File: src/rtl/store_queue.sv
// Age-ordered circular store queue: in-order allocate, out-of-order address/data
// fill, in-order commit and drain to memory, store-to-load forwarding with
// byte-lane coverage, and mispredict flush of uncommitted entries.
module store_queue #(
    parameter int ADDR_WIDTH = 32,
    parameter int DATA_WIDTH = 32,
    parameter int ROB_WIDTH  = 5,
    parameter int DEPTH      = 8,
    parameter int IDX_W      = $clog2(DEPTH)
) (
    input  logic                  clk,
    input  logic                  rst_n,
    input  logic                  alloc_valid,
    input  logic [ROB_WIDTH-1:0]  alloc_rob_id,
    output logic                  alloc_ready,
    output logic [IDX_W:0]        alloc_ptr,
    input  logic                  exe_valid,
    input  logic [IDX_W-1:0]      exe_idx,
    input  logic [ADDR_WIDTH-1:0] exe_addr,
    input  logic [DATA_WIDTH-1:0] exe_data,
    input  logic [2:0]            exe_funct3,
    input  logic                  commit_valid,
    input  logic                  flush,
    output logic                  mem_wr_valid,
    output logic [ADDR_WIDTH-1:0] mem_wr_addr,
    output logic [DATA_WIDTH-1:0] mem_wr_data,
    output logic [3:0]            mem_wr_strb,
    input  logic                  mem_wr_ready,
    input  logic                  ld_valid,
    input  logic [ADDR_WIDTH-1:0] ld_addr,
    input  logic [2:0]            ld_funct3,
    input  logic [IDX_W:0]        ld_ptr,
    output logic                  ld_fwd_hit,
    output logic [DATA_WIDTH-1:0] ld_fwd_data,
    output logic                  ld_stall,
    output logic [IDX_W:0]        count,
    output logic                  empty,
    output logic                  full
);
    localparam int PW = IDX_W + 1;

    logic [PW-1:0]         head_q, head_d, cmt_q, cmt_d, tail_q, tail_d;
    logic [DEPTH-1:0]      valid_q, valid_d, committed_q, committed_d, addr_ok_q, addr_ok_d;
    logic [ROB_WIDTH-1:0]  rob_id_q [DEPTH];
    logic [ROB_WIDTH-1:0]  rob_id_d [DEPTH];
    logic [ADDR_WIDTH-1:0] addr_q   [DEPTH];
    logic [ADDR_WIDTH-1:0] addr_d   [DEPTH];
    logic [DATA_WIDTH-1:0] data_q   [DEPTH];
    logic [DATA_WIDTH-1:0] data_d   [DEPTH];
    logic [3:0]            strb_q   [DEPTH];
    logic [3:0]            strb_d   [DEPTH];

    logic [IDX_W-1:0] head_idx, cmt_idx, tail_idx, fwd_sel;
    logic             alloc_fire, drain_fire, commit_ok, commit_err, rob_dup;
    logic [3:0]       exe_strb, ld_mask;
    logic [PW-1:0]    ld_span, fwd_pos;
    logic             fwd_found, fwd_unknown, fwd_covered;

    // Byte-lane mask for a size code; bit 2 (unsigned loads) does not affect width.
    function automatic logic [3:0] size_mask(input logic [2:0] f3);
        case (f3)
            3'b000, 3'b100: size_mask = 4'b0001;
            3'b001, 3'b101: size_mask = 4'b0011;
            default:        size_mask = 4'b1111;
        endcase
    endfunction

    assign head_idx = head_q[IDX_W-1:0];
    assign cmt_idx  = cmt_q[IDX_W-1:0];
    assign tail_idx = tail_q[IDX_W-1:0];

    assign count        = tail_q - head_q;
    assign empty        = (count == '0);
    assign full         = (count == PW'(DEPTH));
    assign alloc_ready  = !full && !flush;
    assign alloc_ptr    = tail_q;
    assign alloc_fire   = alloc_valid && alloc_ready;

    // Presented write comes straight from the head entry, so it cannot move while stalled.
    assign mem_wr_valid = valid_q[head_idx] && committed_q[head_idx];
    assign mem_wr_addr  = mem_wr_valid ? addr_q[head_idx] : '0;
    assign mem_wr_data  = mem_wr_valid ? data_q[head_idx] : '0;
    assign mem_wr_strb  = mem_wr_valid ? strb_q[head_idx] : '0;
    assign drain_fire   = mem_wr_valid && mem_wr_ready;

    assign commit_ok  = commit_valid && (cmt_q != tail_q) && addr_ok_q[cmt_idx];
    assign commit_err = commit_valid && !commit_ok;

    assign exe_strb = size_mask(exe_funct3) << exe_addr[1:0];
    assign ld_mask  = size_mask(ld_funct3) << ld_addr[1:0];
    assign ld_span  = ld_ptr - head_q;

    // Next-state for pointers and entry fields: alloc, execute, commit, drain, then flush.
    always_comb begin
        head_d      = head_q;
        cmt_d       = cmt_q;
        tail_d      = tail_q;
        valid_d     = valid_q;
        committed_d = committed_q;
        addr_ok_d   = addr_ok_q;
        rob_id_d    = rob_id_q;
        addr_d      = addr_q;
        data_d      = data_q;
        strb_d      = strb_q;

        if (alloc_fire) begin
            valid_d[tail_idx]     = 1'b1;
            committed_d[tail_idx] = 1'b0;
            addr_ok_d[tail_idx]   = 1'b0;
            rob_id_d[tail_idx]    = alloc_rob_id;
            tail_d                = tail_q + PW'(1);
        end
        if (exe_valid && valid_q[exe_idx]) begin
            addr_d[exe_idx]    = {exe_addr[ADDR_WIDTH-1:2], 2'b00};
            data_d[exe_idx]    = exe_data << {exe_addr[1:0], 3'b000};
            strb_d[exe_idx]    = exe_strb;
            addr_ok_d[exe_idx] = 1'b1;
        end
        if (commit_ok) begin
            committed_d[cmt_idx] = 1'b1;
            cmt_d                = cmt_q + PW'(1);
        end
        if (drain_fire) begin
            valid_d[head_idx]     = 1'b0;
            committed_d[head_idx] = 1'b0;
            head_d                = head_q + PW'(1);
        end
        if (flush) begin
            tail_d = cmt_d;
            for (int i = 0; i < DEPTH; i++) begin
                if (!committed_d[i]) valid_d[i] = 1'b0;
            end
        end
    end

    // Forwarding scan over [head, ld_ptr), youngest first; first overlapping match decides.
    always_comb begin
        fwd_found   = 1'b0;
        fwd_unknown = 1'b0;
        fwd_sel     = '0;
        fwd_pos     = '0;
        for (int k = 0; k < DEPTH; k++) begin
            if (PW'(k) < ld_span) begin
                fwd_pos = ld_ptr - PW'(k + 1);
                if (valid_q[fwd_pos[IDX_W-1:0]]) begin
                    if (!addr_ok_q[fwd_pos[IDX_W-1:0]]) begin
                        fwd_unknown = 1'b1;
                    end else if (!fwd_found &&
                                 addr_q[fwd_pos[IDX_W-1:0]][ADDR_WIDTH-1:2] == ld_addr[ADDR_WIDTH-1:2] &&
                                 (strb_q[fwd_pos[IDX_W-1:0]] & ld_mask) != 4'b0000) begin
                        fwd_found = 1'b1;
                        fwd_sel   = fwd_pos[IDX_W-1:0];
                    end
                end
            end
        end
        fwd_covered = (strb_q[fwd_sel] & ld_mask) == ld_mask;
        ld_fwd_hit  = ld_valid && fwd_found && fwd_covered && !fwd_unknown;
        ld_stall    = ld_valid && (fwd_unknown || (fwd_found && !fwd_covered));
        ld_fwd_data = ld_fwd_hit ? data_q[fwd_sel] : '0;
    end

    // A live ROB id appearing twice means dispatch reused a tag it has not retired.
    always_comb begin
        rob_dup = 1'b0;
        for (int i = 0; i < DEPTH; i++) begin
            if (valid_q[i] && rob_id_q[i] == alloc_rob_id) rob_dup = 1'b1;
        end
    end

    // Queue state register.
    always_ff @(posedge clk or negedge rst_n) begin
        if (!rst_n) begin
            head_q      <= '0;
            cmt_q       <= '0;
            tail_q      <= '0;
            valid_q     <= '0;
            committed_q <= '0;
            addr_ok_q   <= '0;
            for (int i = 0; i < DEPTH; i++) begin
                rob_id_q[i] <= '0;
                addr_q[i]   <= '0;
                data_q[i]   <= '0;
                strb_q[i]   <= '0;
            end
        end else begin
            head_q      <= head_d;
            cmt_q       <= cmt_d;
            tail_q      <= tail_d;
            valid_q     <= valid_d;
            committed_q <= committed_d;
            addr_ok_q   <= addr_ok_d;
            rob_id_q    <= rob_id_d;
            addr_q      <= addr_d;
            data_q      <= data_d;
            strb_q      <= strb_d;
        end
    end

    a_commit_legal: assert property (@(posedge clk) disable iff (!rst_n) !commit_err);
    a_rob_unique:   assert property (@(posedge clk) disable iff (!rst_n) !(alloc_fire && rob_dup));

endmodule

File: config.mk
export PLATFORM = ihp-sg13g2
export DESIGN_NAME = store_queue
export DESIGN_NICKNAME = d
export VERILOG_FILES = /design/src/rtl/store_queue.sv
export SDC_FILE = /design/constraint.sdc
export NUM_CORES = 2
export LEC_CHECK = 0
export ABC_AREA = 0
export BUFFER_PORTS_ARGS = -buffer_cell sg13g2_buf_2
export CORE_MARGIN = 17
export CORE_UTILIZATION = 58
export DETAILED_ROUTE_END_ITERATION = 7
export PLACE_DENSITY = 0.83
export SETUP_SLACK_MARGIN = 0.05
export SLEW_MARGIN = 5
export SYNTH_ARGS = -nofsm -noshare
export SYNTH_HDL_FRONTEND = slang
export SYNTH_SLANG_ARGS = --single-unit
File: constraint.sdc
create_clock -name clk -period 5.3 [get_ports clk]
set_input_delay 1.325 -clock clk [delete_from_list [all_inputs] [get_ports clk]]
set_output_delay 1.325 -clock clk [all_outputs]
set_load 0.02 [all_outputs]
# Word-level counts from Yosys, hierarchy flattened
# Cells that the tools add are included.
dict set report op_classes {
  n_mux 231
  reduce_logical 60
  add_sub_neg 13
  bitwise_logic 29
  shift 3
  n_eq_ne 17
  magnitude_cmp 36
}
# cell count
set op_table {}
lappend op_table {{$bmux 32 s3} 11}
lappend op_table {{$mux 32} 26}
lappend op_table {{$bwmux 256} 2}
lappend op_table {{$eq 30x30->1} 8}
lappend op_table {{$bmux 4 s3} 10}
lappend op_table {{$mux 4} 25}
lappend op_table {{$demux 32 s3} 1}
lappend op_table {{$mux 3} 32}
lappend op_table {{$mux 1} 88}
lappend op_table {{$mux 8} 8}
lappend op_table {{$bmux 1 s3} 20}
lappend op_table {{$lt 3x4->1 const B} 12}
lappend op_table {{$ge 4x4->1 const B} 11}
lappend op_table {{$not 3->4} 11}
lappend op_table {{$and 4x4->4} 9}
lappend op_table {{$and 8x8->8} 4}
lappend op_table {{$bwmux 32} 1}
lappend op_table {{$logic_and 1x1->1} 32}
lappend op_table {{$reduce_bool 4->1} 8}
lappend op_table {{$shl 32x5->32} 1}
lappend op_table {{$or 8x8->8} 3}
lappend op_table {{$lt 3x4->1 const A} 4}
lappend op_table {{$not 8->8} 2}
lappend op_table {{$pmux 4 s2} 2}
lappend op_table {{23 further kinds} 58}
dict set report totals {
  output_inout_bits 114
  ff_bits 580
  in_bits 122
  word_cells 419
}

# Logic depth before layout (Yosys ltp)
dict set report logic_depth {
  word_depth 71
  depth_mapped 27
  mapped_depth_nobuf 15
}

# Worst setup path after synthesis
# OpenSTA, ideal clock, no wires.
dict set report synth_timing {
  path_kind {input port to output port}
  startpoint {in ld_ptr[1]}
  endpoint {out ld_fwd_data[23]}
  path_slack_ns -0.232
  t_required_ns 3.975
  stages 24
  t_arrival_ns 4.207
  cell_sequence {buf_16 > buf_16 > buf_16 > buf_8 > inv_4 > buf_8 > buf_8 > mux2_1 > a221oi_1 > xnor2_1 > nand4_1 > or3_1 > nor4_2 > mux2_1 > a221oi_1 > a21oi_2 > or2_1 > buf_8 > mux2_1 > a221oi_1 > and4_1 > buf_8 > buf_16 > and4_1}
}
dict set report synth_via {
  elab_chain_cells 70
}
# element line_no
set synth_rtl {}
lappend synth_rtl {{start: declaration} 32} ;# input logic [IDX_W:0] ld_ptr,
lappend synth_rtl {{parallel branches: the longest is 69 deep, another holds $sub 3x1->3} --}
lappend synth_rtl {{$mux 32 *} 160} ;# ld_fwd_data = ld_fwd_hit ? data_q[fwd_sel] : '0;
lappend synth_rtl {{end: declaration} 34} ;# output logic [DATA_WIDTH-1:0] ld_fwd_data,
# Every way passes the cells marked *. The select of a mux whose other input is x is not followed.

# Worst setup path in the final report
dict set report layout_timing {
  startpoint {in ld_ptr[0]}
  endpoint {out ld_fwd_data[1]}
}
# The elaborated chain is that of the path after synthesis.

==> flow_metrics.env <==
export IMPL_status="finished with violations"
export IMPL_violations="fanout limit, setup timing"
export IMPL_synth_simple_gate_area_share_pct=12.38
export IMPL_rsz0062_at_grt="yes"
export IMPL_netlist_area_mm2=0.09040
export IMPL_core_rowCount=103
export IMPL_antenna_found_initial=1
export IMPL_cts_tree="built"
export IMPL_drt_iter0_markers=6099
export IMPL_synth_comb_area_leader="multiplexers"
export IMPL_wirelength_um=262400
export IMPL_route_metal4_wl_um=37140
export IMPL_grt_pass1_wl_um=375200
export IMPL_period_needed_ps=6329
export IMPL_finalMaxSlewViolations=0
export IMPL_htreeDepth=4
export IMPL_grt_use_total_pct=17.70
export IMPL_yosys_mux_area_fraction_pct=31.63
export IMPL_cp_common_cell="buf_8"
export IMPL_vias=49451
export IMPL_yosysTopAreaCell="dfrbpq_1"
export IMPL_power_total_mw=18.67
export IMPL_crit_start="ld_ptr[0]"
export IMPL_cts_sinks=564
export IMPL_start_util_pct=58.92
export IMPL_synth_top_area_share_pct=30.57
export IMPL_synth_distinct_cells=40
export IMPL_clk_pin_slew_ps=20
export IMPL_synth_xor_area_share_pct=4.031
export IMPL_core_area_mm2=0.1534
export IMPL_relSlewSlack_pct=58.52
export IMPL_synth_main_ff_cell="dfrbpq_1"
export IMPL_maxCapViolations=0
export IMPL_crit_path_start_kind="primary input"
export IMPL_synth_area_per_cell_um2=17.49
export IMPL_first_global_vias=45701
export IMPL_cp_max_fo=8
export IMPL_finClkSkew_ps=66.21
export IMPL_ant_nets=0
export IMPL_setup_violations=34
export IMPL_clock_latency_ps=390
export IMPL_drt_pass1_iter_count=5
export IMPL_hpwl_um=199400
export IMPL_yosys_warnings=1
export IMPL_worst_r2r_endpoint="valid_q[2]"
export IMPL_wl_metal2_um=112300
export IMPL_die_y_um=428.8
export IMPL_drive_gt1_share_pct=14.21
export IMPL_yosysMostFrequentCell="mux2_1"
export IMPL_synthTopCellsByArea="dfrbpq_1 (31%), mux2_1 (19%), mux4_1 (13%)"
export IMPL_max_freq_mhz=158.0
export IMPL_holdCritPathClass="flip-flop to flip-flop"
export IMPL_post_route_drc_count=0
export IMPL_yosysSeqAreaShare_pct=30.57
export IMPL_cpMaxStageDelayCell="and4_2"
export IMPL_pin_count=236
export IMPL_wl_per_cell_um=42.80
export IMPL_r2r_start="head_q[0]"
export IMPL_critPathArrivalTime_ps=5000
export IMPL_slowest_delay_ps=310
export IMPL_gp_congestion=0.7137
export IMPL_route_metal3_wl_um=108900
export IMPL_synth_compound_area_share_pct=10.48
export IMPL_critPathCaptureType="output pin"
export IMPL_power_density_mw_per_mm2=181.0
export IMPL_syn_inst=5169
export IMPL_clockBufferDepth=3
export IMPL_grt_remaining_overflow=0
export IMPL_tns_ps=-33380
export IMPL_viasPerCell=8.066
export IMPL_cp_required_ps=3970
export IMPL_synth_common_cells="mux2_1 (933), buf_1 (630), dfrbpq_1 (564), nand2_1 (451), o21ai_1 (385)"
export IMPL_r2r_cells=16
export IMPL_ir_drop_uv=4709
export IMPL_ys_seq_elements=564
export IMPL_nWellTaps=0
export IMPL_path_class="primary input to output pin"
export IMPL_finalWorstSetupSlack_ps=-1029
export IMPL_clockRootBuffer="buf_16"
export IMPL_top_layer="Metal5"
export IMPL_grt_max_degree=17
export IMPL_hold_viol_final=0
export IMPL_crit_end="ld_fwd_data[1]"
export IMPL_cts_buffers=88
export IMPL_antennaDiodeCount=0
export IMPL_r2r_slack_ps=2430
export IMPL_final_nets=6244
export IMPL_die_x_um=428.8
export IMPL_fanout_violations=1
export IMPL_die_area_mm2=0.1839
export IMPL_power_leakage_nw=4085
export IMPL_final_period_utilization_pct=119.4
export IMPL_worst_slew_pin_slew_ps=1040
export IMPL_port_buffers=226
export IMPL_area_growth_pct=14.08
-- per-layer routing --
metal	up-vias	global-route usage [%]
Metal1	21312	-
Metal3	4584	26.41
Metal4	313	3.476
Metal2	23242	42.10
Metal5	-	0.5830
-- layout by cell type (no fill, tap or decap), types with 71 or more instances in the layout --
cell type  Yosys  layout
mux4_1       306     306
a221oi_1     147     147
buf_8        104     146
xnor2_1      210     210
nand2_1      451     450
buf_16        27     122
mux2_1       933     931
inv_1         93      93
buf_4         38      98
nand3_1      100     100
o21ai_1      385     385
and2_1        72      71
a22oi_1      166     166
buf_2         59     415
dfrbpq_1     564     564
buf_1        630    1037
nor2_1       174     173
a21oi_1      162     157
-- sequential cells by signal, summed over array words and instances, names as in the netlist --
name,count
data_q,256
strb_q,32
addr_q,240
cmt_q,4
committed_q,8
head_q,4
alloc_ptr,4
valid_q,8
addr_ok_q,8
-- critical path: cells and delay by family --
kind                   cells  cell delay (ps)
AOI/OAI and AO/OA          6              970
buffers and inverters     14             1300
muxes                      1              210
and+or+nand+nor            6             1200
-- per-stage QoR --
step | hold slack [ps] | instances | utilization [%] | area (um2) | setup WS (ps)
6_report | 298.8 | 6131 | 67.22 | 103100 | -1029
5_1_grt | 310.6 | 6131 | 67.22 | 103100 | -1120
4_1_cts | 296.6 | 6102 | 66.78 | 102500 | -857.4
3_5_place_dp | 289.0 | 5937 | 62.71 | 96220 | -1308
3_3_place_gp | 280.6 | 5932 | 62.69 | 96190 | -1075
2_1_floorplan | 271.8 | 5170 | - | 90630 | -126.6
-- report_power, final --
group / internal [mW] / total (mW) / switching (mW)
Sequential: 7.21 / 8.30 / 1.09
Combinational: 3.14 / 6.31 / 3.17
Clock: 2.67 / 4.05 / 1.37
Total: 13.0 / 18.7 / 5.64
-- timing repair --
item | 4_1_cts | 5_1_grt
pin swaps | 63 | 84
cloned | 0 | 0
endpoints found under the setup margin | 34 | 34
resized for setup | 133 | 74
setup buffers | 68 | 34
hold buffers | 0 | 0
-- cells by family (layout without fill, tap and decap cells) --
group,after synthesis,count (layout)
simple gates,1256,1256
flops,564,564
compound gates,905,905
other cells,1,2
xor+xnor,251,251
mux,1239,1239
buf+inv,953,1914
-- worst min path at each step --
stage | startpoint | endpoint | slack [ps] | depth (start not counted)
5_1_grt | data_q[49] | data_q[49] | 310 | 2
4_1_cts | data_q[73] | data_q[73] | 300 | 2
3_3_place_gp | data_q[84] | data_q[84] | 280 | 2
2_1_floorplan | data_q[101] | data_q[101] | 270 | 2
3_5_place_dp | data_q[197] | data_q[197] | 290 | 2
6_report | data_q[22] | data_q[22] | 300 | 2
-- cell type report --
class	count	area, um2
multi-input combinational	3651	53240
fill	6421	50300
sequential	564	27630
timing repair buffer	1720	17270
clock buffer	98	4424
inverter	95	549.8
tie	2	14.52
clock inverter	1	5.443
Power figures use the tool's default switching activity.
